<file path="src/rtl/register_scan_controller_pkg.sv">
`default_nettype none
// ============================================================================
// Module   : register_scan_controller_pkg
// Purpose  : Shared sizes, key/flag positions and FSM encodings for the
//            register scan controller, register file and print module.
// Revision : 1.0 - initial release
// ============================================================================
package register_scan_controller_pkg;

    localparam int c_num_regs = 32;
    localparam int c_data_w   = 32;
    localparam int c_idx_w    = 5;
    localparam int c_key_w    = 10;
    localparam int c_key_lsb  = 0;

    localparam logic [1:0] c_st_idle = 2'd0;
    localparam logic [1:0] c_st_scan = 2'd1;
    localparam logic [1:0] c_st_done = 2'd2;

    typedef enum logic [1:0] {
        IDLE = c_st_idle,
        SCAN = c_st_scan,
        DONE = c_st_done
    } scan_state_t;

    // The active flag always sits in the top bit of a register entry.
    function automatic int flag_bit(input int data_w);
        return data_w - 1;
    endfunction

endpackage
`default_nettype wire

</file>
<file path="src/rtl/register_scan_controller_match.sv">
`default_nettype none
// ============================================================================
// Module   : register_match_unit
// Purpose  : Flags a register entry that is active and carries the scan key.
// Revision : 1.0 - initial release
// ============================================================================
module register_match_unit
    import register_scan_controller_pkg::*;
#(
    parameter int DATA_W = c_data_w
) (
    input  logic [DATA_W-1:0]  data_in,
    input  logic [c_key_w-1:0] key,
    output logic               match
);

    localparam int c_flag = flag_bit(DATA_W);

    // Payload bits between the key field and the flag do not take part.
    logic w_unused_bits;
    assign w_unused_bits = ^data_in;

    assign match = data_in[c_flag] && (data_in[c_key_lsb +: c_key_w] == key);

endmodule
`default_nettype wire

</file>
<file path="src/rtl/register_scan_controller.sv">
`default_nettype none
// ============================================================================
// Module   : register_scan_controller
// Purpose  : Walks register indices 1..NUM_REGS-1 looking for the first
//            active entry whose key field equals the requested key.
// Revision : 1.0 - initial release
// ============================================================================
module register_scan_controller
    import register_scan_controller_pkg::*;
#(
    parameter int NUM_REGS = c_num_regs,
    parameter int DATA_W   = c_data_w
) (
    input  logic               clk,
    input  logic               reset,
    input  logic               start,
    input  logic [c_key_w-1:0] key_in,
    input  logic               write_req,
    input  logic [DATA_W-1:0]  data_in,
    output logic               selector,
    output logic [c_idx_w-1:0] check_R,
    output logic               busy,
    output logic               done,
    output logic               hit,
    output logic [c_idx_w-1:0] hit_R
);

    localparam logic [c_idx_w-1:0] c_last_idx = c_idx_w'(NUM_REGS - 1);
    localparam logic [c_idx_w-1:0] c_first_idx = c_idx_w'(1);

    scan_state_t        r_state;
    scan_state_t        w_state_nxt;
    logic [c_idx_w-1:0] r_idx;
    logic [c_key_w-1:0] r_key;
    logic               r_exhausted;
    logic               r_pipe_vld;
    logic [c_idx_w-1:0] r_pipe_idx;
    logic               r_hit;
    logic [c_idx_w-1:0] r_hit_r;

    logic w_issue;
    logic w_eval;
    logic w_match;
    logic w_found;
    logic w_last;
    logic w_accept;

    register_match_unit #(
        .DATA_W (DATA_W)
    ) u_match (
        .data_in (data_in),
        .key     (r_key),
        .match   (w_match)
    );

    // The decoder owns the register file port whenever it asks for it.
    assign w_accept = (r_state == IDLE) && start;
    assign w_issue  = (r_state == SCAN) && !write_req && !r_exhausted;
    assign w_eval   = (r_state == SCAN) && r_pipe_vld;
    assign w_found  = w_eval && w_match;
    assign w_last   = w_eval && (r_pipe_idx == c_last_idx);

    always_comb begin
        w_state_nxt = r_state;
        case (r_state)
            IDLE:    if (start) w_state_nxt = SCAN;
            SCAN:    if (w_found || w_last) w_state_nxt = DONE;
            DONE:    w_state_nxt = IDLE;
            default: w_state_nxt = IDLE;
        endcase
    end

    always_ff @(posedge clk) begin
        if (reset) begin
            r_state     <= IDLE;
            r_idx       <= '0;
            r_key       <= '0;
            r_exhausted <= 1'b0;
            r_pipe_vld  <= 1'b0;
            r_pipe_idx  <= '0;
            r_hit       <= 1'b0;
            r_hit_r     <= '0;
        end else begin
            r_state <= w_state_nxt;
            // An index still in flight when the scan finishes is dropped.
            r_pipe_vld <= w_issue && (w_state_nxt == SCAN);

            if (w_accept) begin
                r_key       <= key_in;
                r_idx       <= c_first_idx;
                r_exhausted <= 1'b0;
                r_hit       <= 1'b0;
                r_hit_r     <= '0;
            end

            if (w_issue) begin
                r_pipe_idx <= r_idx;
                if (r_idx == c_last_idx) begin
                    r_exhausted <= 1'b1;
                end else begin
                    r_idx <= r_idx + 1'b1;
                end
            end

            if (w_found) begin
                r_hit   <= 1'b1;
                r_hit_r <= r_pipe_idx;
            end
        end
    end

    assign selector = write_req;
    assign check_R  = w_issue ? r_idx : '0;
    assign busy     = (r_state != IDLE);
    assign done     = (r_state == DONE);
    assign hit      = r_hit;
    assign hit_R    = r_hit_r;

endmodule
`default_nettype wire

</file>
<file path="config.mk">
export PLATFORM = ihp-sg13g2
export DESIGN_NAME = register_scan_controller
export DESIGN_NICKNAME = d
export VERILOG_FILES = /design/src/rtl/register_scan_controller_pkg.sv /design/src/rtl/register_scan_controller_match.sv /design/src/rtl/register_scan_controller.sv
export SDC_FILE = /design/constraint.sdc
export NUM_CORES = 1
export LEC_CHECK = 0
export BUFFER_PORTS_ARGS = -buffer_cell sg13g2_buf_4
export CAP_MARGIN = 5
export CORE_UTILIZATION = 50
export DETAILED_ROUTE_END_ITERATION = 8
export PLACE_DENSITY = 0.84
export SLEW_MARGIN = 20
export SYNTH_ARGS = -nofsm -noshare
export SYNTH_HDL_FRONTEND = slang
export SYNTH_SLANG_ARGS = --single-unit
</file>
<file path="constraint.sdc">
create_clock -name clk -period 2.5 [get_ports clk]
set_input_delay 0.75 -clock clk [delete_from_list [all_inputs] [get_ports clk]]
set_output_delay 0.75 -clock clk [all_outputs]
set_load 0.1 [all_outputs]
</file>
==> results.py, run 1 <==
metrics = {
    "outcome": {
        "status": "completed",
    },
    "power": {
        "max-vdd-ir-drop_mv": 1.22,
        "power_leakage_uw": 0.122,
        "p_per_area_nw_per_um2": 276,
    },
    "floorplan": {
        "rows": 19,
        "start_util_pct": 52.0,
        "die_area_um2": 11900,
        "taps": 0,
        "chipHeight_um": 109,
        "io_pins": 60,
        "die_w_um": 109,
        "design.core.area_um2": 5270,
    },
    "min_path": {
        "hold_depth": 2,
        "hp-class": "reg2reg",
        "whs_endpoint": "hit_R[3]$_SDFFE_PP0P_",
        "hp-start": "hit_R[3]$_SDFFE_PP0P_",
    },
    "setup_path": {
        "critPathMaxFanout": 8,
        "cp.arrival_ns": 1.40,
        "cp-end-kind": "output port",
        "crit_type": "in2out",
        "worstReg2RegStart": "r_state[1]$_SDFF_PP0_",
        "crit_path_start_kind": "input port",
        "r2r_cells": 6,
        "required_ns": 1.75,
        "crit_chain": "buf_4 > nor3_2 > and2_1 > buf_4",
        "r2r_end": "hit_R[0]$_SDFFE_PP0P_",
        "ff2ff_setup_slack_ns": 1.22,
        "max_stage_delay_ns": 0.23,
        "cpMaxStageDelayCell": "nor3_2",
        "crit_path_frequent_cell": "buf_4",
    },
    "place": {
        "dp_slack_ns": 0.343,
        "port_buffers": 38,
        "dpl.hpwl_um": 3870,
        "gp_congestion": 0.472,
    },
    "clocking": {
        "hold_buffers": 0,
        "htreeDepth": 3,
        "clock_latency_ns": 0.21,
        "cts-root-buf": "buf_4",
        "cts_sinks": 30,
        "cts_setup_buffers": 0,
        "cts_buffers": 9,
        "cts_tree": "done",
        "cts_resized": 0,
        "cts.clk_slew.worst_paths_ns": 0.04,
        "clock_path_buffers": 2,
    },
    "job": {
        "max_cap_violations": 0,
    },
    "global_route": {
        "grt_pass1_wl_um": 7810,
        "grt_max_degree": 9,
        "first_global_vias": 1303,
        "grt_overflow": 0,
        "grt_usage_pct": 5.88,
        "antenna_found_initial": 0,
    },
    "final_layout": {
        "layout_commonest_cell": "buf_4",
        "most-common-layout-cells": "buf_4 (47), nand2_1 (36), dfrbpq_1 (30), tiehi (30), a21oi_1 (22)",
        "drive_gt1_share_pct": 22.0,
        "n_antenna_cell": 0,
        "nets": 291,
        "area_growth_pct": 31.9,
    },
    "sta": {
        "rsz0062_at_grt": "no",
        "worst_slew_pin_slew_ns": 0.256,
        "drv_slew": 0,
        "hold_viol": 0,
        "max_freq_mhz": 465,
        "fin_crit_sh_pct": 86.1,
        "fin_skew_ns": 0.00433,
        "drv_fanout": 0,
        "fin_ws_ns": 0.349,
        "relSlewSlack_pct": 89.8,
        "finalCriticalPeriod_ns": 2.15,
        "finalSetupViolations": 0,
        "finalSetupTns_ns": 0,
    },
    "logic_synthesis": {
        "ys_warn_count": 1,
        "synthDistinctLibCells": 29,
        "avgSynthCellArea_um2": 16.4,
        "ys_seq_area_share_pct": 53.6,
        "syn_area_um2": 2740,
        "syn_inst": 167,
        "ys_ff_latch": 30,
    },
    "routing": {
        "wl_metal4_um": 20,
        "via_per_inst": 5.11,
        "routed_wl_um": 4720,
        "num_vias": 1252,
        "wire_per_inst_um": 19.3,
        "wl_metal3_um": 1750,
        "drt_iter0_markers": 49,
        "metal2_length_um": 2950,
        "route.detailed.drc": 0,
        "drtPass1Iterations": 3,
        "maxUsedRoutingLayer": "Metal4",
        "ant_nets": 0,
    },
}
[worst max-delay path: cells and delay by family]
| family | cells | cell delay, ns |
|---|---|---|
| AND/OR/NAND/NOR | 2 | 0.41 |
| buffers and inverters | 2 | 0.24 |
[routing by layer]
layer,global-route usage (%),vias to the layer above
Metal3,7.64,10
Metal1,-,701
Metal4,0,0
Metal5,0,-
Metal2,17.2,541
[flip-flops by register name, indices dropped and copies added (netlist names)]
signal       flops
hit_R            5
r_pipe_vld       1
r_pipe_idx       5
hit              1
r_exhausted      1
r_key           10
r_state          2
r_idx            5
[cell usage after synthesis]
master         instances  area share (%)
nand2_1               36             9.5
dfrbpq_1              30              54
a21oi_1               22             7.3
nor2_1                12             3.2
inv_1                 10             2.0
o21ai_1                8             2.6
xor2_1                 7             3.7
buf_1                  4             1.1
nand4_1                4             1.6
and2_1                 3            0.99
buf_4                  3             1.6
nand3_1                3            0.99
nor3_1                 3            0.99
xnor2_1                3             1.6
a221oi_1               2             1.1
nand2b_1               2            0.66
nor2b_1                2            0.66
nor4_2                 2             1.6
a22oi_1                1            0.40
and4_1                 1            0.53
buf_2                  1            0.33
dlygate4sd1_1          1            0.53
mux2_1                 1            0.66
mux2_2                 1            0.73
nand3b_1               1            0.46
nor2_2                 1            0.40
nor3_2                 1            0.60
or3_1                  1            0.46
tiehi                  1            0.26
[through the flow]
step                      instances  area [µm²]  total power, µW  utilization (%)  hold WS (ns)
after floorplan                 196        2950              726                -         0.278
after global placement          234        3480              758             65.9         0.282
after global routing            245        3620             1030             68.6         0.312
after CTS                       245        3620             1000             68.6         0.299
final                           245        3620              998             68.6         0.297
after detailed placement        234        3480              761             65.9         0.288
[how the worst max path moves through the flow]
stage	start	to	depth (start not counted)
6_report	write_req	check_R[2]	4
2_1_floorplan	write_req	check_R[0]	3
4_1_cts	write_req	check_R[2]	4
5_1_grt	write_req	check_R[1]	5
3_5_place_dp	write_req	check_R[2]	4
3_3_place_gp	write_req	check_R[2]	4
[area by class of cell]
class,instances,area (µm²)
clock inverter,2,10.9
fill,267,1650
multi-input combinational,117,1120
timing repair buffer,47,621
sequential,30,1470
clock buffer,9,131
inverter,10,54.4
tie,30,218
[kinds of logic (layout without fill, tap and decap cells)]
kind of cell              count (synthesis)  in the layout  share of synthesized area (%)
buffers and inverters                    19             68                           5.49
other                                     1             30                          0.265
muxes                                     2              2                           1.39
xor gates and xnor gates                 10             10                           5.29
AOI/OAI and AO/OA                        33             33                           11.4
DFF                                      30             30                           53.6
and+or+nand+nor                          72             72                           22.6
[power breakdown]
group | switching [µW] | total, µW | internal [µW]
logic | 47.5 | 84.1 | 36.6
registers | 5.47 | 670 | 665
clock network | 110 | 244 | 134
(Power assumes the default switching activity.)
==> run 2: changes to the inputs <==
- ABC_AREA: default -> 1
- PLACE_DENSITY: 0.84 -> 0.83
- TNS_END_PERCENT: default -> 10
==> results.py, run 2 <==
metrics = {
    "outcome": {
        "status": "completed",
    },
    "global_route": {
        "grt_pass1_wl_um": 8570,
        "grt_max_degree": 9,
        "metal3_usage_pct": 9.49,
        "first_global_vias": 1478,
        "antenna_found_initial": 0,
        "grt.busiest_layer": "Metal2",
        "grt_overflow": 0,
        "grt_util_metal2_pct": 17.4,
        "grt_usage_pct": 6.46,
        "use_metal4_pct": 0,
    },
    "setup_path": {
        "crit_start": "write_req",
        "cp.arrival_ns": 1.47,
        "critPathBufInv": 4,
        "crit_path_start_kind": "input port",
        "crit_chain": "buf_4 > nor2_1 > and2_1 > inv_2 > buf_1 > nor2b_1 > buf_4",
        "required_ns": 1.75,
        "critPathMaxFanout": 8,
        "ff2ff_setup_slack_ns": 1.17,
        "cpMaxStageDelayCell": "buf_4",
        "max_stage_delay_ns": 0.19,
        "crit_type": "in2out",
        "cp_top_family": "buffers and inverters",
        "r2r_cells": 8,
        "crit_path_end": "check_R[3]",
        "crit_path_frequent_cell": "buf_4",
        "r2r_end": "r_key[7]$_SDFFE_PP0P_",
        "worstReg2RegStart": "r_state[1]$_SDFF_PP0_",
        "cp-end-kind": "output port",
        "crit_cells": 7,
    },
    "final_layout": {
        "most-common-layout-cells": "buf_4 (47), nor2_1 (30), dfrbpq_1 (30), tiehi (30), a21oi_1 (25)",
        "n_antenna_cell": 0,
        "multi_input_area_um2": 1110,
        "drive_gt1_share_pct": 22.7,
        "layout_commonest_cell": "buf_4",
        "regArea_um2": 1470,
        "final_cells": 269,
        "largest_reg_flops": 10,
        "fillers": 301,
        "top_register": "r_key",
        "area_growth_pct": 30.7,
        "nets": 315,
    },
    "sta": {
        "finalSetupViolations": 0,
        "hold_viol": 0,
        "rsz0062_at_grt": "no",
        "finalCriticalPeriod_ns": 2.22,
        "relSlewSlack_pct": 90.6,
        "worst_slew_pin_slew_ns": 0.235,
        "fin_ws_ns": 0.283,
        "drv_slew": 0,
        "whs_ns": 0.300,
        "finalSetupTns_ns": 0,
        "fin_skew_ns": 0.00543,
        "max_freq_mhz": 451,
        "drv_fanout": 0,
        "fin_crit_sh_pct": 88.7,
    },
    "routing": {
        "drt_iter0_markers": 68,
        "ant_nets": 0,
        "routed_wl_um": 5230,
        "via_per_inst": 5.01,
        "wire_per_inst_um": 19.4,
        "drtPass1Iterations": 4,
        "route.detailed.drc": 0,
        "num_vias": 1347,
    },
    "floorplan": {
        "die_w_um": 110,
        "chipHeight_um": 110,
        "start_util_pct": 52.8,
        "design.core.area_um2": 5380,
        "taps": 0,
        "die_area_um2": 12200,
        "io_pins": 60,
        "rows": 19,
    },
    "clocking": {
        "htreeDepth": 3,
        "cts_resized": 0,
        "cts-root-buf": "buf_4",
        "clock_path_buffers": 2,
        "cts_sinks": 30,
        "hold_buffers": 0,
        "cts.clk_slew.worst_paths_ns": 0.04,
        "cts_setup_buffers": 0,
        "cts_tree": "done",
        "cts_buffers": 9,
        "clock_latency_ns": 0.22,
    },
    "place": {
        "placed_cells": 258,
        "dpl.hpwl_um": 4270,
        "gp_congestion": 0.476,
        "dp_slack_ns": 0.286,
        "port_buffers": 38,
    },
    "logic_synthesis": {
        "syn_inst": 192,
        "ys_warn_count": 1,
        "ys_ff_latch": 30,
        "syn_area_um2": 2840,
        "synthDistinctLibCells": 27,
        "ys_seq_area_share_pct": 51.7,
        "ys.flop_type": "dfrbpq_1",
        "synthTopCellsByArea": "dfrbpq_1 (52%), a21oi_1 (8.0%), nor2_1 (7.7%)",
        "synth_area_leader_cell": "dfrbpq_1",
        "synth_common_cells": "dfrbpq_1 (30), nor2_1 (30), a21oi_1 (25), inv_1 (22), nand2_1 (15)",
        "yosysTopAreaCellShare_pct": 51.7,
        "avgSynthCellArea_um2": 14.8,
    },
    "power": {
        "max-vdd-ir-drop_mv": 2.05,
        "p_sw_uw": 173,
        "p_int_uw": 841,
        "p_per_area_nw_per_um2": 273,
        "p_seq_share_pct": 66.7,
        "power_uw": 1010,
        "switching_share_pct": 17.1,
        "p_clk_share_pct": 24.2,
        "p_comb_share_pct": 9.1,
        "power_leakage_uw": 0.119,
    },
    "min_path": {
        "hp-start": "r_key[3]$_SDFFE_PP0P_",
        "hp-class": "reg2reg",
    },
    "job": {
        "max_cap_violations": 0,
    },
}
run 2: cell types whose count changed after synthesis, sizes merged, moves of 2 or more:
cell    change
nand2      -20
nor2b       +6
nor4        -2
nand2b      +3
nor2       +20
nand3       +5
buf         +2
mux2        -2
o21ai       +3
a21oi       +6
xor2        -7
inv        +17
nand4       -2
run 2: stage by stage:
stage	util, %	cell area [µm²]
4_1_cts	69.1	3710
2_1_floorplan	-	3050
3_5_place_dp	66.4	3570
5_1_grt	69.1	3710
3_3_place_gp	66.4	3570
6_report	69.1	3710
run 2: cell type report:
cell class | count | area share, %
Sequential cell | 30 | 39.6
Multi-Input combinational cell | 124 | 29.8
Inverter | 27 | 4.30
Tie cell | 30 | 5.86
Clock buffer | 9 | 3.52
Clock inverter | 2 | 0.293
Timing Repair Buffer | 47 | 16.6
run 2: worst min path at each step:
stage | endpoint | slack, ns | cells past startpoint
after floorplan | r_key[7]$_SDFFE_PP0P_ | 0.27 | 2
after global placement | r_key[3]$_SDFFE_PP0P_ | 0.28 | 2
after detailed placement | r_key[3]$_SDFFE_PP0P_ | 0.29 | 2
after CTS | r_key[3]$_SDFFE_PP0P_ | 0.30 | 2
after global routing | r_key[3]$_SDFFE_PP0P_ | 0.30 | 2
final | r_key[3]$_SDFFE_PP0P_ | 0.30 | 2
run 2: cells by family after synthesis:
kind of cell           count (synthesis)  share of synthesized area, %
other                                  1                         0.255
AND/OR/NAND/NOR                       80                          23.6
buffers and inverters                 37                          9.00
XOR/XNOR                               3                          1.53
AO/OA/AOI/OAI                         41                          13.9
flip-flops                            30                          51.7
run 2: layer usage:
layer	up-vias	wire, µm
Metal1	759	-
Metal3	6	2130
Metal2	582	3080
Metal4	0	15
Metal5	-	0
run 2: worst min-delay path, stage by stage, from the launching register on:
cell and delay [ns]:
dfrbpq_1 0.18, inv_2 0.03, a21oi_1 0.05
run 2: power groups by stage:
stage               logic (µW)  clock network [µW]  registers [µW]
floorplan                 57.6                   0             681
global placement          88.6                   0             682
detailed placement        91.2                   0             683
CTS                       91.6                 253             677
global route               103                 276             677
finish                    92.3                 246             677
==> run 3: changes to the inputs <==
--- a/config.mk
+++ b/config.mk
@@ -10,5 +10,5 @@
 export CAP_MARGIN = 5
-export CORE_UTILIZATION = 50
+export CORE_UTILIZATION = 52
 export DETAILED_ROUTE_END_ITERATION = 8
-export PLACE_DENSITY = 0.83
+export PLACE_DENSITY = 0.85
 export SLEW_MARGIN = 20
==> constraint.sdc (replaced) <==
create_clock -name clk -period 2.5 [get_ports clk]
set_input_delay 0.25 -clock clk [delete_from_list [all_inputs] [get_ports clk]]
set_output_delay 0.25 -clock clk [all_outputs]
set_load 0.1 [all_outputs]
==> results.py, run 3 (synthesis gave the netlist of run 2 again) <==
metrics = {
    "outcome": {
        "status": "completed",
    },
    "routing": {
        "num_vias": 1351,
        "drt_iter0_markers": 77,
        "ant_nets": 0,
        "via_per_inst": 5.02,
        "routed_wl_um": 5060,
        "route.detailed.drc": 0,
        "wire_per_inst_um": 18.8,
        "drtPass1Iterations": 4,
    },
    "global_route": {
        "grt_usage_pct": 6.44,
        "first_global_vias": 1458,
        "antenna_found_initial": 0,
        "grt_pass1_wl_um": 8530,
        "grt_overflow": 0,
        "grt_max_degree": 9,
    },
    "setup_path": {
        "r2r_cells": 10,
        "crit_chain": "inv_4 > nor2_2 > and2_1 > inv_2 > buf_1 > nor2_1 > buf_4",
        "crit_start": "r_state[0]$_SDFF_PP0_",
        "r2r_end": "r_idx[1]$_SDFF_PP0_",
        "cp.arrival_ns": 1.28,
        "cpMaxStageDelayCell": "dfrbpq_1",
        "crit_path_end": "check_R[0]",
        "crit_path_start_kind": "flip-flop",
        "critPathBufInv": 4,
        "critPathMaxFanout": 7,
        "cp_top_family": "buffers and inverters",
        "ff2ff_setup_slack_ns": 1.21,
        "max_stage_delay_ns": 0.21,
        "worstReg2RegStart": "r_state[1]$_SDFF_PP0_",
        "cp-end-kind": "output port",
        "crit_cells": 7,
        "required_ns": 2.25,
        "crit_type": "reg2out",
    },
    "clocking": {
        "cts.clk_slew.worst_paths_ns": 0.04,
        "cts-root-buf": "buf_4",
        "cts_tree": "done",
        "clock_latency_ns": 0.22,
        "cts_resized": 0,
        "cts_setup_buffers": 0,
        "clock_path_buffers": 2,
        "cts_sinks": 30,
        "htreeDepth": 3,
        "hold_buffers": 0,
        "cts_buffers": 9,
    },
    "final_layout": {
        "layout_commonest_cell": "buf_4",
        "most-common-layout-cells": "buf_4 (47), nor2_1 (30), dfrbpq_1 (30), tiehi (30), a21oi_1 (25)",
        "top_register": "r_key",
        "nets": 315,
        "n_antenna_cell": 0,
        "drive_gt1_share_pct": 22.7,
        "area_growth_pct": 30.7,
        "largest_reg_flops": 10,
        "fin_area_um2": 3710,
    },
    "floorplan": {
        "chipHeight_um": 109,
        "rows": 19,
        "io_pins": 60,
        "design.core.area_um2": 5270,
        "start_util_pct": 53.9,
        "die_area_um2": 11900,
        "die_w_um": 109,
        "taps": 0,
    },
    "min_path": {
        "hp-class": "in2reg",
    },
    "sta": {
        "relSlewSlack_pct": 87.6,
        "worst_slew_pin_slew_ns": 0.312,
        "fin_skew_ns": 0.00553,
        "hold_viol": 0,
        "fin_crit_sh_pct": 61.3,
        "drv_fanout": 0,
        "rsz0062_at_grt": "no",
        "finalCriticalPeriod_ns": 1.53,
        "max_freq_mhz": 653,
        "finalSetupTns_ns": 0,
        "drv_slew": 0,
        "finalSetupViolations": 0,
    },
    "place": {
        "placed_cell_area_um2": 3570,
        "gp_congestion": 0.497,
        "dpl.hpwl_um": 4170,
        "port_buffers": 38,
    },
    "power": {
        "p_per_area_nw_per_um2": 274,
        "power_leakage_uw": 0.118,
        "max-vdd-ir-drop_mv": 1.39,
    },
    "job": {
        "max_cap_violations": 0,
    },
}
==> run 3: layer usage <==
metal	GRT usage [%]	vias up	wire (µm)
Metal4	0	0	30
Metal2	17.6	588	2900
Metal1	-	757	-
Metal3	9.30	6	2130
Metal5	0	-	0
==> run 3: layout make-up <==
type | instances | area, µm²
Fill cell | 270 | 1560
Sequential cell | 30 | 1470
Multi-Input combinational cell | 124 | 1110
Timing Repair Buffer | 47 | 617
Tie cell | 30 | 218
Inverter | 27 | 160
Clock buffer | 9 | 131
Clock inverter | 2 | 10.9
==> run 3: how the worst min path moves through the flow <==
| stage | start | endpoint | slack [ns] | cells past startpoint |
|---|---|---|---|---|
| 4_1_cts | reset | hit_R[3]$_SDFFE_PP0P_ | 0.18 | 2 |
| 5_1_grt | reset | hit_R[3]$_SDFFE_PP0P_ | 0.17 | 2 |
| 3_3_place_gp | r_key[3]$_SDFFE_PP0P_ | r_key[3]$_SDFFE_PP0P_ | 0.28 | 2 |
| 3_5_place_dp | r_key[4]$_SDFFE_PP0P_ | r_key[4]$_SDFFE_PP0P_ | 0.29 | 2 |
| 2_1_floorplan | r_key[7]$_SDFFE_PP0P_ | r_key[7]$_SDFFE_PP0P_ | 0.27 | 2 |
| 6_report | reset | hit_R[3]$_SDFFE_PP0P_ | 0.18 | 2 |
==> run 3: per-stage QoR <==
stage / power [µW] / hold slack [ns] / setup slack, ns / utilization [%] / instances
after floorplan: 739 / 0.271 / 0.862 / - / 221
after global placement: 771 / 0.280 / 1.15 / 67.7 / 258
after detailed placement: 773 / 0.292 / 1.14 / 67.7 / 258
after CTS: 1020 / 0.176 / 0.963 / 70.4 / 269
after global routing: 1060 / 0.170 / 0.849 / 70.4 / 269
final: 1020 / 0.182 / 0.968 / 70.4 / 269
==> run 3: where the power goes <==
part           internal (µW)  switching, µW
combinational           39.3           52.5
clock                    134            116
sequential               669           6.95
